--- src/rtl/trap_ctrl.sv ---
// trap_ctrl: machine-mode trap sequencer and sole owner of the CSR write port.
//   Passes EX-stage CSR writes through while idle. On ecall, mret or (with the
//   TIMER_IRQ_EN macro defined) a timer interrupt, it stalls the pipeline and
//   issues the mepc/mcause/mstatus writes one per cycle, then redirects the PC.
//   Ports: clk, rst (sync, active-low); EX side ecall_i, mret_i, inst_addr_i,
//   ex_csr_w{en,addr,data}_i; CSR taps csr_mstatus_i, csr_mtvec_i, csr_mepc_i;
//   irq_i; CSR port csr_w{en,addr,data}_o; pipeline hold_flag_o, jump_flag_o,
//   jump_addr_o.
module trap_ctrl #(
    parameter int              XLEN        = 64,
    parameter logic [XLEN-1:0] ECALL_CAUSE = 64'd11,
    parameter logic [XLEN-1:0] IRQ_CAUSE   = 64'h8000_0000_0000_0007
) (
    input  logic            clk,
    input  logic            rst,
    input  logic            ecall_i,
    input  logic            mret_i,
    input  logic [XLEN-1:0] inst_addr_i,
    input  logic            ex_csr_wen_i,
    input  logic [11:0]     ex_csr_waddr_i,
    input  logic [XLEN-1:0] ex_csr_wdata_i,
    input  logic [XLEN-1:0] csr_mstatus_i,
    input  logic [XLEN-1:0] csr_mtvec_i,
    input  logic [XLEN-1:0] csr_mepc_i,
    input  logic            irq_i,
    output logic            csr_wen_o,
    output logic [11:0]     csr_waddr_o,
    output logic [XLEN-1:0] csr_wdata_o,
    output logic            hold_flag_o,
    output logic            jump_flag_o,
    output logic [XLEN-1:0] jump_addr_o
);
    localparam logic [11:0] MSTATUS = 12'h300;
    localparam logic [11:0] MEPC    = 12'h341;
    localparam logic [11:0] MCAUSE  = 12'h342;

    typedef enum logic [2:0] {
        IDLE, T_MEPC, T_MCAUSE, T_MSTATUS, T_JUMP, R_MSTATUS, R_JUMP
    } state_t;

    state_t          state, nxt;
    logic [XLEN-1:0] epc, cause, new_cause;
    logic            trap_go;

`ifdef TIMER_IRQ_EN
    // Interrupts are taken only when globally enabled and no instruction event competes.
    assign trap_go   = ecall_i | (irq_i & csr_mstatus_i[3] & ~mret_i);
    assign new_cause = ecall_i ? ECALL_CAUSE : IRQ_CAUSE;
    logic unused_bits;
    assign unused_bits = ^csr_mtvec_i[1:0];
`else
    assign trap_go   = ecall_i;
    assign new_cause = ECALL_CAUSE;
    logic unused_bits;
    assign unused_bits = ^{irq_i, IRQ_CAUSE, csr_mtvec_i[1:0]};
`endif

    always_ff @(posedge clk) begin
        if (!rst) begin
            state <= IDLE;
            epc   <= '0;
            cause <= '0;
        end else begin
            state <= nxt;
            if (state == IDLE && trap_go) begin
                epc   <= inst_addr_i;
                cause <= new_cause;
            end
        end
    end

    always_comb begin
        nxt         = state;
        csr_wen_o   = 1'b0;
        csr_waddr_o = '0;
        csr_wdata_o = '0;
        hold_flag_o = 1'b1;
        jump_flag_o = 1'b0;
        jump_addr_o = '0;
        case (state)
            IDLE: begin
                csr_wen_o   = ex_csr_wen_i;
                csr_waddr_o = ex_csr_waddr_i;
                csr_wdata_o = ex_csr_wdata_i;
                hold_flag_o = trap_go | mret_i;
                nxt         = trap_go ? T_MEPC : (mret_i ? R_MSTATUS : IDLE);
            end
            T_MEPC: begin
                csr_wen_o   = 1'b1;
                csr_waddr_o = MEPC;
                csr_wdata_o = epc;
                nxt         = T_MCAUSE;
            end
            T_MCAUSE: begin
                csr_wen_o   = 1'b1;
                csr_waddr_o = MCAUSE;
                csr_wdata_o = cause;
                nxt         = T_MSTATUS;
            end
            T_MSTATUS: begin
                // MPIE <= MIE, MIE <= 0
                csr_wen_o   = 1'b1;
                csr_waddr_o = MSTATUS;
                csr_wdata_o = csr_mstatus_i;
                csr_wdata_o[7] = csr_mstatus_i[3];
                csr_wdata_o[3] = 1'b0;
                nxt         = T_JUMP;
            end
            T_JUMP: begin
                jump_flag_o = 1'b1;
                jump_addr_o = {csr_mtvec_i[XLEN-1:2], 2'b00};
                nxt         = IDLE;
            end
            R_MSTATUS: begin
                // MIE <= MPIE, MPIE <= 1
                csr_wen_o   = 1'b1;
                csr_waddr_o = MSTATUS;
                csr_wdata_o = csr_mstatus_i;
                csr_wdata_o[3] = csr_mstatus_i[7];
                csr_wdata_o[7] = 1'b1;
                nxt         = R_JUMP;
            end
            R_JUMP: begin
                jump_flag_o = 1'b1;
                jump_addr_o = csr_mepc_i;
                nxt         = IDLE;
            end
            default: nxt = IDLE;
        endcase
        if (!rst) begin
            csr_wen_o   = 1'b0;
            csr_waddr_o = '0;
            csr_wdata_o = '0;
            hold_flag_o = 1'b0;
            jump_flag_o = 1'b0;
            jump_addr_o = '0;
        end
    end
endmodule
--- config.mk ---
export PLATFORM = asap7
export DESIGN_NAME = trap_ctrl
export DESIGN_NICKNAME = d
export VERILOG_FILES = /design/src/rtl/trap_ctrl.sv
export SDC_FILE = /design/constraint.sdc
export NUM_CORES = 1
export LEC_CHECK = 0
export ABC_AREA = 1
export BUFFER_PORTS_ARGS = -buffer_cell BUFx2_ASAP7_75t_R
export CAP_MARGIN = 30
export CORE_MARGIN = 2.5
export CORE_UTILIZATION = 45
export CORNER = WC
export CTS_CLUSTER_DIAMETER = 15
export CTS_CLUSTER_SIZE = 40
export DETAILED_ROUTE_END_ITERATION = 10
export MAX_ROUTING_LAYER = M5
export PLACE_DENSITY = 0.81
export SKIP_CTS_REPAIR_TIMING = 1
export SKIP_LAST_GASP = 1
export SYNTH_ARGS = -nofsm -noshare
export SYNTH_HDL_FRONTEND = slang
export SYNTH_SLANG_ARGS = --single-unit
--- constraint.sdc ---
# times in ps, capacitances in fF
create_clock -name clk -period 480 [get_ports clk]
set_clock_uncertainty 5 [all_clocks]
set_input_delay 48 -clock clk [delete_from_list [all_inputs] [get_ports clk]]
set_output_delay 48 -clock clk [all_outputs]
set_load 5 [all_outputs]
--- asap7_excerpts/config.mk ---
# From asap7/config.mk (excerpt)
# A value set with ?= is a default, which the design's own settings replace.
export DONT_USE_CELLS          = *x1p*_ASAP7* *xp*_ASAP7*
export DONT_USE_CELLS          += SDF* ICG*
export IO_PLACER_H             ?= M4
export IO_PLACER_V             ?= M5
export MIN_ROUTING_LAYER       ?= M2
export MIN_CLK_ROUTING_LAYER   ?= M4
export MAX_ROUTING_LAYER       ?= M7
--- asap7_excerpts/tech.lef ---
# From asap7/lef/asap7_tech_1x_201209.lef (excerpt)
LAYER M2
  TYPE ROUTING ;
  DIRECTION HORIZONTAL ;
  WIDTH 0.018 ;
  PITCH 0.045 0.036 ;
END M2
LAYER M3
  TYPE ROUTING ;
  DIRECTION VERTICAL ;
  PITCH 0.036 ;
  WIDTH 0.018 ;
END M3
LAYER M4
  TYPE ROUTING ;
  DIRECTION HORIZONTAL ;
  PITCH 0.048 ;
  WIDTH 0.024 ;
END M4
LAYER M5
  TYPE ROUTING ;
  DIRECTION VERTICAL ;
  PITCH 0.048 ;
  WIDTH 0.024 ;
END M5
LAYER M6
  TYPE ROUTING ;
  DIRECTION HORIZONTAL ;
  PITCH 0.064 ;
  WIDTH 0.032 ;
END M6
LAYER M7
  TYPE ROUTING ;
  DIRECTION VERTICAL ;
  PITCH 0.064 ;
  WIDTH 0.032 ;
  TYPE ROUTING ;
  DIRECTION VERTICAL ;
END M7
# From asap7/lef/asap7sc7p5t_28_R_1x_220121a.lef (excerpt)
SITE asap7sc7p5t
  CLASS CORE ;
  SIZE 0.054 BY 0.270 ;
END asap7sc7p5t
--- asap7_excerpts/setRC.tcl ---
# From asap7/setRC.tcl (excerpt)
# Resistance in kohm and capacitance in fF, per um of wire. Final timing uses extracted values instead.
set_layer_rc -layer M2 -resistance 4.62311E-02 -capacitance 1.84542E-01
set_layer_rc -layer M3 -resistance 3.63251E-02 -capacitance 1.53955E-01
set_layer_rc -layer M4 -resistance 2.03083E-02 -capacitance 1.89434E-01
set_layer_rc -layer M5 -resistance 1.93005E-02 -capacitance 1.71593E-01
set_layer_rc -layer M6 -resistance 1.18619E-02 -capacitance 1.76146E-01
set_layer_rc -layer M7 -resistance 1.25311E-02 -capacitance 1.47030E-01
set_wire_rc -signal -resistance 3.23151E-02 -capacitance 1.73323E-01
set_wire_rc -clock -resistance 5.13971E-02 -capacitance 1.44549E-01
--- asap7_excerpts/cells.lib ---
/* An excerpt, not the whole library; the values are those that the flow read. It holds, for a
   selection of cell families, the type with the most instances after synthesis of the first run.
   Some cells of the worst setup path after layout of the first run are included. Some of that
   path's arcs have their delay table, with only the index points near the path's slews and loads.
   Of an arc's conditions, only those that set its delay on the path are kept. All files have the
   units and conditions of the first. Everything else is left out. */
/* asap7/lib/NLDM/asap7sc7p5t_AO_RVT_SS_nldm_211120.lib.gz */
library (asap7sc7p5t_AO_RVT_SS_nldm_211120) {
  delay_model : table_lookup;
  capacitive_load_unit (1,ff);
  leakage_power_unit : "1pW";
  time_unit : "1ps";
  voltage_unit : "1V";
  nom_temperature : 100;
  nom_voltage : 0.63;
  operating_conditions (PVT_0P63V_100C) {
    process : 1;
    temperature : 100;
    voltage : 0.63;
  }
  lu_table_template (delay_template_7x7_x1) {
    variable_1 : input_net_transition;
    variable_2 : total_output_net_capacitance;
  }
  cell (AOI21x1_ASAP7_75t_R) {
    area : 0.11664;
    leakage_power () {
      value : 1808.77;
    }
    pin (Y) {
      direction : output;
      function : "(!A1 * !B) + (!A2 * !B)";
    }
    pin (A1) {
      direction : input;
      capacitance : 1.02945;
      rise_capacitance : 1.02081;
      fall_capacitance : 1.02945;
    }
    pin (A2) {
      direction : input;
      capacitance : 0.885352;
      rise_capacitance : 0.885352;
      fall_capacitance : 0.883103;
    }
    pin (B) {
      direction : input;
      capacitance : 1.06635;
      rise_capacitance : 1.06635;
      fall_capacitance : 1.06424;
    }
  }
  cell (AOI22x1_ASAP7_75t_R) {
    area : 0.1458;
    pin (Y) {
      direction : output;
      function : "(!A1 * !B1) + (!A1 * !B2) + (!A2 * !B1) + (!A2 * !B2)";
      timing () {
        related_pin : "A2";
        timing_sense : negative_unate;
        timing_type : combinational;
        when : "(A1 * !B1 * B2)";
        cell_rise (delay_template_7x7_x1) {
          index_1 ("10, 20, 40");
          index_2 ("1.44, 2.88");
          values ( \
            "22.9459, 32.3497", \
            "25.8535, 35.1798", \
            "31.9826, 41.4506" \
          );
        }
      }
    }
    pin (A1) {
      direction : input;
      capacitance : 0.987656;
      rise_capacitance : 0.987656;
      fall_capacitance : 0.974567;
    }
    pin (A2) {
      direction : input;
      capacitance : 1.12209;
      rise_capacitance : 1.12209;
      fall_capacitance : 1.12164;
    }
    pin (B1) {
      direction : input;
      capacitance : 0.901128;
      rise_capacitance : 0.901128;
      fall_capacitance : 0.89825;
    }
    pin (B2) {
      direction : input;
      capacitance : 1.03835;
      rise_capacitance : 1.02874;
      fall_capacitance : 1.03835;
    }
  }
}
/* asap7/lib/NLDM/asap7sc7p5t_INVBUF_RVT_SS_nldm_220122.lib.gz */
library (asap7sc7p5t_INVBUF_RVT_SS_nldm_211120) {
  lu_table_template (delay_template_7x7_x1) {
    variable_1 : input_net_transition;
    variable_2 : total_output_net_capacitance;
  }
  cell (BUFx6f_ASAP7_75t_R) {
    area : 0.1458;
    pin (Y) {
      direction : output;
      function : "A";
      timing () {
        related_pin : "A";
        timing_sense : positive_unate;
        timing_type : combinational;
        cell_fall (delay_template_7x7_x1) {
          index_1 ("20, 40, 80");
          index_2 ("5.76, 11.52");
          values ( \
            "32.1925, 37.8381", \
            "39.0962, 44.7122", \
            "49.4843, 55.4354" \
          );
        }
      }
    }
    pin (A) {
      direction : input;
      capacitance : 1.11924;
      rise_capacitance : 1.11924;
      fall_capacitance : 1.11802;
    }
  }
  cell (INVx1_ASAP7_75t_R) {
    area : 0.04374;
    leakage_power () {
      value : 707.158;
    }
    pin (Y) {
      direction : output;
      function : "!A";
    }
    pin (A) {
      direction : input;
      capacitance : 0.578766;
      rise_capacitance : 0.578766;
      fall_capacitance : 0.578112;
    }
  }
}
/* asap7/lib/NLDM/asap7sc7p5t_SEQ_RVT_SS_nldm_220123.lib */
library (asap7sc7p5t_SEQ_RVT_SS_nldm_220123) {
  lu_table_template (delay_template_7x7) {
    variable_1 : input_net_transition;
    variable_2 : total_output_net_capacitance;
  }
  cell (DFFHQNx1_ASAP7_75t_R) {
    area : 0.2916;
    leakage_power () {
      value : 3148.24;
    }
    pin (QN) {
      direction : output;
      function : "IQN";
      timing () {
        related_pin : "CLK";
        timing_sense : non_unate;
        timing_type : rising_edge;
        cell_fall (delay_template_7x7) {
          index_1 ("20, 40");
          index_2 ("2.88, 5.76, 11.52");
          values ( \
            "95.7604, 114.813, 145.952", \
            "102.591, 121.647, 152.842" \
          );
        }
      }
    }
    pin (CLK) {
      direction : input;
      capacitance : 0.446638;
      rise_capacitance : 0.446567;
      fall_capacitance : 0.446638;
    }
    pin (D) {
      direction : input;
      capacitance : 0.524726;
      rise_capacitance : 0.524726;
      fall_capacitance : 0.518657;
    }
    ff (IQN,IQNN) {
      clocked_on : "CLK";
      next_state : "!D";
    }
  }
}
/* asap7/lib/NLDM/asap7sc7p5t_SIMPLE_RVT_SS_nldm_211120.lib.gz */
library (asap7sc7p5t_SIMPLE_RVT_SS_nldm_211120) {
  lu_table_template (delay_template_7x7_x1) {
    variable_1 : input_net_transition;
    variable_2 : total_output_net_capacitance;
  }
  cell (AND2x2_ASAP7_75t_R) {
    area : 0.08748;
    leakage_power () {
      value : 2258.46;
    }
    pin (Y) {
      direction : output;
      function : "(A * B)";
    }
    pin (A) {
      direction : input;
      capacitance : 0.447496;
      rise_capacitance : 0.447496;
      fall_capacitance : 0.437154;
    }
    pin (B) {
      direction : input;
      capacitance : 0.490388;
      rise_capacitance : 0.489888;
      fall_capacitance : 0.490388;
    }
  }
  cell (NAND2x1_ASAP7_75t_R) {
    area : 0.08748;
    leakage_power () {
      value : 1019.9;
    }
    pin (Y) {
      direction : output;
      function : "(!A) + (!B)";
    }
    pin (A) {
      direction : input;
      capacitance : 0.924899;
      rise_capacitance : 0.924899;
      fall_capacitance : 0.89242;
    }
    pin (B) {
      direction : input;
      capacitance : 0.924444;
      rise_capacitance : 0.924352;
      fall_capacitance : 0.924444;
    }
  }
  cell (NAND2x2_ASAP7_75t_R) {
    area : 0.1458;
    pin (Y) {
      direction : output;
      function : "(!A) + (!B)";
      timing () {
        related_pin : "A";
        timing_sense : negative_unate;
        timing_type : combinational;
        cell_rise (delay_template_7x7_x1) {
          index_1 ("10, 20");
          index_2 ("2.88, 5.76");
          values ( \
            "21.4107, 30.8339", \
            "24.9434, 34.3372" \
          );
        }
      }
    }
    pin (A) {
      direction : input;
      capacitance : 1.79122;
      rise_capacitance : 1.79122;
      fall_capacitance : 1.73033;
    }
    pin (B) {
      direction : input;
      capacitance : 1.91095;
      rise_capacitance : 1.91095;
      fall_capacitance : 1.90864;
    }
  }
  cell (NOR2x2_ASAP7_75t_R) {
    area : 0.1458;
    pin (Y) {
      direction : output;
      function : "(!A * !B)";
      timing () {
        related_pin : "A";
        timing_sense : negative_unate;
        timing_type : combinational;
        cell_fall (delay_template_7x7_x1) {
          index_1 ("20, 40, 80");
          index_2 ("2.88, 5.76");
          values ( \
            "21.0261, 28.1682", \
            "28.217, 35.8655", \
            "38.6908, 49.063" \
          );
        }
      }
    }
    pin (A) {
      direction : input;
      capacitance : 1.81013;
      rise_capacitance : 1.75854;
      fall_capacitance : 1.81013;
    }
    pin (B) {
      direction : input;
      capacitance : 1.92722;
      rise_capacitance : 1.92722;
      fall_capacitance : 1.9247;
    }
  }
}
; Cells and area after synthesis of the first run, for the excerpt's cell types
[synth_cell_usage]
columns = cell_type, n, area_um2
row1 = AOI21x1, 135, 15.746
row2 = AND2x2, 116, 10.148
row3 = INVx1, 75, 3.280
row4 = NAND2x1, 70, 6.124
row5 = DFFHQNx1, 68, 19.829
row6 = AOI22x1, 62, 9.040
row7 = BUFx6f, 17, 2.479
row8 = NAND2x2, 2, 0.292
row9 = NOR2x2, 1, 0.146
row10 = other types (20), 220, 21.957
row11 = all cells, 766, 89.040

; Worst setup path after layout of the first run, arc by arc
; Loads are pin plus wire capacitance. Wire resistance can move a delay away from a plain table lookup.
[layout_launch]
path_type = register -> output
launch_clock_arrival_ps = 92.8
[layout_path_arcs]
columns = cell_type, arc, edges, wire_delay_in_ps, in_slew_ps, load_cap_fF, arc_delay_ps, t_out_ps
row1 = DFFHQNx1, CLK to QN, rise to fall, 0.0, 36.6, 4.18, 109.8, 202.6
row2 = BUFx3, A to Y, fall to fall, 0.5, 69.7, 1.93, 46.1, 249.1
row3 = NAND2x2, A to Y, fall to rise, 0.2, 16.5, 4.29, 28.1, 277.5
row4 = NOR2x2, A to Y, rise to fall, 0.4, 41.3, 3.37, 29.8, 307.7
row5 = BUFx12f, A to Y, fall to fall, 0.2, 30.0, 15.28, 37.1, 345.0
row6 = BUFx6f, A to Y, fall to fall, 2.1, 23.7, 9.45, 36.6, 383.6
row7 = AOI22x1, A2 to Y, fall to rise, 1.0, 24.7, 1.69, 28.8, 413.4
row8 = AOI21x1, A2 to Y, rise to fall, 0.3, 43.6, 0.93, 20.3, 434.0
row9 = BUFx3, A to Y, fall to fall, 0.1, 27.9, 5.38, 40.8, 475.0
[layout_capture]
t_arrival_ps = 475.5
t_required_ps = 427.0
path_slack_ps = -48.5

==> results of run 1 <==
logic make-up (layout without fill, tap and decap cells):
family / count (synthesis) / after routing / share of synthesized area [%]
AOI/OAI and AO/OA: 334 / 334 / 42.9
buffers and inverters: 151 / 715 / 13.3
DFF: 68 / 68 / 22.3
and+or+nand+nor: 213 / 213 / 21.5
registers in the layout, indices dropped and copies added, names as in the netlist:
register	count
cause	1
epc	64
state	3
where the power goes:
group / switching [W] / internal [W]
sequential: 0.0000239 / 0.000187
combinational: 0.000353 / 0.000312
clock: 0.0000541 / 0.0000543
cell usage after synthesis (10+ instances only):
library cell | n | area share (%)
NAND2x1 | 70 | 6.9
AOI21x1 | 135 | 18
AOI22x1 | 62 | 10
INVx1 | 75 | 3.7
OA21x2 | 64 | 7.3
BUFx2 | 28 | 2.3
DFFHQNx1 | 68 | 22
BUFx4f | 11 | 1.4
AND2x2 | 116 | 11
AND3x1 | 10 | 0.98
BUFx6f | 17 | 2.8
AO21x1 | 62 | 6.1
worst max-delay path, delay by kind of cell (launching register included):
family | cells | cell delay (ps)
AO/OA/AOI/OAI | 2 | 49
flip-flops | 1 | 110
buffers and inverters | 4 | 161
AND/OR/NAND/NOR | 2 | 58
final cells by class:
cell class,count,area [sq um],area share [%]
clock buffer,11,1.56,1.12
multi-input combinational,547,58.0,41.7
clock inverter,5,0.671,0.483
sequential,68,19.9,14.3
timing repair buffer,621,52.4,37.7
tap,102,2.97,2.14
inverter,78,3.54,2.55
stage by stage:
step                hold slack, ps  setup slack [ps]  instances  util [%]  power, W
floorplan                     60.1              81.6        766         -  0.000679
global placement              79.2              26.1       1309      63.5  0.000763
detailed placement            80.4              23.7       1309      63.5  0.000768
CTS                          -23.9             -87.9       1325      64.7  0.000873
global route                 -1.18             -69.0       1432      72.2   0.00102
finish                        6.80             -48.5       1432      72.2  0.000986
per-layer routing:
layer	track usage, %	share of wire (%)
M4	10.8	19
M5	6.67	9.0
M3	21.5	44
M7	-	0
M6	-	0
M2	20.4	28
worst paths after layout:
check,endpoint,cells after the start
max,csr_wdata_o[4],8
min,epc[26],3
max reg2reg,epc[4],9
min reg2reg,cause[0],1
==> results.md, run 1 <==
* Die ar. at 364 sq um
* Chip width at 19.1 microns
* Starting DRT DRC Count at 244
* CP max FO at 8
* Clk buf depth at 2
* M3 wire length at 1.85 mm
* Worst slew margin at 54.7%
* Post-layout nets at 1663
* Starting Density at 46.2%
* Syn Std Cell Area at 89.0 sq um
* DRC at 0
* GP Congestion at 0.680
* Number of port buffers at 477
* Post-route ant nets at 0
* Synth Flop Type: DFFHQNx1
* Failing checks: setup timing
* First-pass GRT wire length at 5.31 mm
* Worst IR drop on VDD at 2.46 mV
* Setup WS post-layout at -48.5 ps
* Synth cell types at 29
* Grt total ovfl at 0
* WS Path Type: reg -> out
* H-tree depth at 3
* Final setup fails at 197
* Leak pwr at 2030 nW
* R2R Setup Slk at -27 ps
* Status: finished, violations left
* Vias at 9884
* Syn nets at 1104
* Crit path arrival time at 476 ps
* Commonest cells after routing, fill and taps aside: BUFx2, AOI21x1, AND2x2
* Vert. Die Dim at 19.1 microns
* Total of max-cap violations at 0
* Via-to-Cell Ratio at 6.90
* CP cell instances: BUFx3, NAND2x2, NOR2x2, BUFx12f, BUFx6f, AOI22x1, AOI21x1, BUFx3
* Sequential area share after synthesis at 22.3%
* Worst-path clk slew at 42 ps
* Design area at 139 sq um
* DPL Wire Length at 3.28 mm
* HP Start: inst_addr_i[26]
* Io pins at 481
* CP Data Required Time at 427 ps
* Slowest cell on crit path: DFFHQNx1
* M4 routed WL at 778 microns
* Crit. Startpoint: state[0]
* Final hold violations at 0
* FP Rows at 51
* Fmax at 1.89 GHz
* Most Frequent Cell on Critical Path: BUFx3
* N_diodes at 0
* Mapped Cells at 766
* Clock Tree Root: BUFx4
* Largest net degree at the start of global routing at 64
* Core Region at 193 sq um
* Slew @ Worst Pin at 145 ps
* Worst-Skew Late Latency at 93 ps
* RSZ-0062 raised after global routing: true
* First drt pass iteration count at 4
* Inserted Clock Buffers at 9
* Syn_area_per_cell at 0.116 sq um
* M2 wire length at 1.15 mm
* Hold Path Class: in -> reg
* Routed wire per std cell at 2.90 microns
* Final WL at 4.15 mm
* Pins Over Slew Limit at 0
* Asr flop ratio synth at 0%
* Period utilisation layout at 110%
* Setup TNS at -5266 ps
* Synth warn at 1
* Crit. End Element: output port
* Worst path max stage delay at 110 ps
* Area grow syn2layout at 56.1%
* Power density cells at 7100 nW/um^2
* R2R Path Start: state[0]
* Commonest non-fill, non-tap cell in the layout: BUFx2
* FILL cells at 890
* Global Route Usage Sum at 15.5%
* Placed inst area at 122 sq um
* Vias in the first global route at 8387
* CTS tree: done
* Final Critical Period at 529 ps
* Yosys reg bits at 68
* CP startpoint kind: flop
* Layout cell share with drive strength beyond 1 at 63.4%
* # clock sinks at 68
Power figures use the tool's default switching activity.
==> inputs of run 2 (changes only) <==
--- a/config.mk
+++ b/config.mk
@@ -9,13 +9,13 @@
 export BUFFER_PORTS_ARGS = -buffer_cell BUFx2_ASAP7_75t_R
 export CAP_MARGIN = 30
 export CORE_MARGIN = 2.5
-export CORE_UTILIZATION = 45
+export CORE_UTILIZATION = 40
 export CORNER = WC
 export CTS_CLUSTER_DIAMETER = 15
 export CTS_CLUSTER_SIZE = 40
 export DETAILED_ROUTE_END_ITERATION = 10
 export MAX_ROUTING_LAYER = M5
-export PLACE_DENSITY = 0.81
+export PLACE_DENSITY = 0.76
 export SKIP_CTS_REPAIR_TIMING = 1
 export SKIP_LAST_GASP = 1
 export SYNTH_ARGS = -nofsm -noshare
==> constraint.sdc (replaced) <==
# times in ps, capacitances in fF
create_clock -name clk -period 450 [get_ports clk]
set_clock_uncertainty 5 [all_clocks]
set_input_delay 45 -clock clk [delete_from_list [all_inputs] [get_ports clk]]
set_output_delay 45 -clock clk [all_outputs]
set_load 5 [all_outputs]
==> results.md, run 2 (synthesized netlist as in run 1, its figures left out) <==
* Status: finished, violations left
* Failing checks: setup timing
* Setup WS post-layout at -78.8 ps (-30.3 ps)
* M4 routed WL at 716 microns (-8.0%)
* Final Critical Period at 529 ps
* Setup TNS at -8616 ps (-3349 ps)
* Placed inst area at 122 sq um (about the same)
* Power density cells at 7280 nW/um^2 (+2.6%)
* Final Util at 61.8% (-10 points)
* Largest net degree at the start of global routing at 64 (unchanged)
* Clk buf depth at 2 (unchanged)
* Design area at 134 sq um (-3.7%)
* Number of port buffers at 477 (unchanged)
* Io pins at 481 (unchanged)
* Total of max-cap violations at 0 (unchanged)
* # clock sinks at 68 (unchanged)
* Fmax at 1.89 GHz
* Hold Path Class: in -> reg
* Worst-Skew Late Latency at 91 ps (-2 ps)
* Top flop regs: epc x64, state x3, cause x1
* CTS tree: done
* Multi-input logic area at 58.0 sq um (about the same)
* Slew @ Worst Pin at 143 ps (-1.56 ps)
* Post-layout nets at 1639 (-1.4%)
* Worst slew margin at 55.2% (+0.49 points)
* Max FFs per register at 64 (unchanged)
* Worst IR drop on VDD at 2.53 mV (+2.7%)
* Starting Density at 41.1% (-5.1 points)
* RSZ-0062 raised after global routing: true
* WS Path Type: reg -> out
* M3 wire length at 1.55 mm (-16%)
* N_diodes at 0 (unchanged)
* CP max FO at 17 (+9)
* R2R Path Start: state[2]
* Period utilisation layout at 118%
* Register area at 19.9 sq um (unchanged)
* DRC at 0 (unchanged)
* Register with the most flip-flops: epc
* CP Data Required Time at 400 ps (-27 ps)
* Core Region at 217 sq um (+12%)
* GP Congestion at 0.633 (-6.8%)
* Vias in the first global route at 8209 (-2.1%)
* FP Rows at 54 (+5.9%)
* Crit. Startpoint: state[0]
* Global Route Usage Sum at 13.6% (-1.9 points)
* DPL Wire Length at 3.18 mm (-3.3%)
* Leak pwr at 1880 nW (-7.1%)
* Final setup fails at 143 (-27%)
* Routed wire per std cell at 2.74 microns (-5.6%)
* Vias at 9338 (-5.5%)
* Chip width at 19.9 microns (+4.5%)
* Clock Tree Root: BUFx4
* Die ar. at 397 sq um (+9.1%)
* Pins Over Slew Limit at 0 (unchanged)
* Layout cell share with drive strength beyond 1 at 62.8% (-0.62 points)
* Crit path arrival time at 479 ps (+3 ps)
* Crit. End Element: output port
* Final hold violations at 0 (unchanged)
* Starting DRT DRC Count at 289 (+18%)
* CP startpoint kind: flop
* Via-to-Cell Ratio at 6.61 (-4.3%)
* HP Start: inst_addr_i[42]
* Final WL at 3.87 mm (-6.8%)
* Vert. Die Dim at 19.9 microns (+4.5%)
* Commonest non-fill, non-tap cell in the layout: BUFx2
* Worst-path clk slew at 36 ps (-6 ps)
* FILL cells at 1096 (+23%)
* First-pass GRT wire length at 5.07 mm (-4.7%)
* Post-route ant nets at 0 (unchanged)
* Commonest cells after routing, fill and taps aside: BUFx2, AOI21x1, AND2x2
* M2 wire length at 1.20 mm (+4.5%)
* H-tree depth at 3 (unchanged)
* Area grow syn2layout at 50.3%
* First drt pass iteration count at 4 (unchanged)
* Grt total ovfl at 0 (unchanged)
* Inserted Clock Buffers at 9 (unchanged)
run 2: cell types whose count changed in the layout (fill, tap and decap cells not counted), moves of 2 or more:
cell,before,now
AND2x2,114,116
NAND2x1,61,59
BUFx3,100,70
BUFx12f,17,7
NAND2x2,11,13
AND2x4,2,0
BUFx4f,3,0
BUFx2,475,500
BUFx6f,20,16
run 2: worst paths after layout:
kind | endpoint | slack, ps | depth (start not counted)
max | csr_wdata_o[7] | -79 | 9
min | epc[42] | 7 | 3
min reg2reg | cause[0] | 81 | 1
max reg2reg | epc[44] | 4 | 6
run 2: worst max-delay path, cell delays in order (launching register included):
cell,delay (ps)
DFFHQNx1,90
BUFx6f,38
INVx1,23
NAND2x1,23
OAI21x1,34
BUFx6f,42
BUFx12f,34
OAI21x1,24
AOI21x1,19
BUFx2,49
run 2: metrics by stage:
step,hold WS (ps),setup slack [ps],power (W),cells
after floorplan,57.1,54.6,0.000725,766
after global placement,80.2,5.45,0.000817,1313
after detailed placement,81.3,7.50,0.000821,1313
after CTS,-23.2,-98.8,0.000922,1328
after global routing,-0.424,-98.6,0.00101,1413
final,6.72,-78.8,0.000974,1413
run 2: area by class of cell:
cell class,count,area share (%)
flip-flops and latches,68,14.8
repair buffers,597,35.5
clock inverters,2,0.131
well taps,108,2.35
inverters,78,2.65
clock buffers,13,1.20
multi-input cells,547,43.3
run 2: per-layer routing:
metal | share of wire, % | track usage, % | vias to the layer above
M7 | 0 | - | -
M1 | - | - | 3639
M4 | 19 | 9.02 | 251
M3 | 40 | 17.3 | 810
M5 | 10 | 6.47 | 0
M2 | 31 | 19.4 | 4638
M6 | 0 | - | 0
run 2: where the power goes:
group | internal [W] | switching (W) | total (W)
Combinational | 0.000286 | 0.000357 | 0.000644
Clock | 0.0000534 | 0.0000506 | 0.000104
Sequential | 0.000200 | 0.0000264 | 0.000226
Total | 0.000539 | 0.000434 | 0.000974
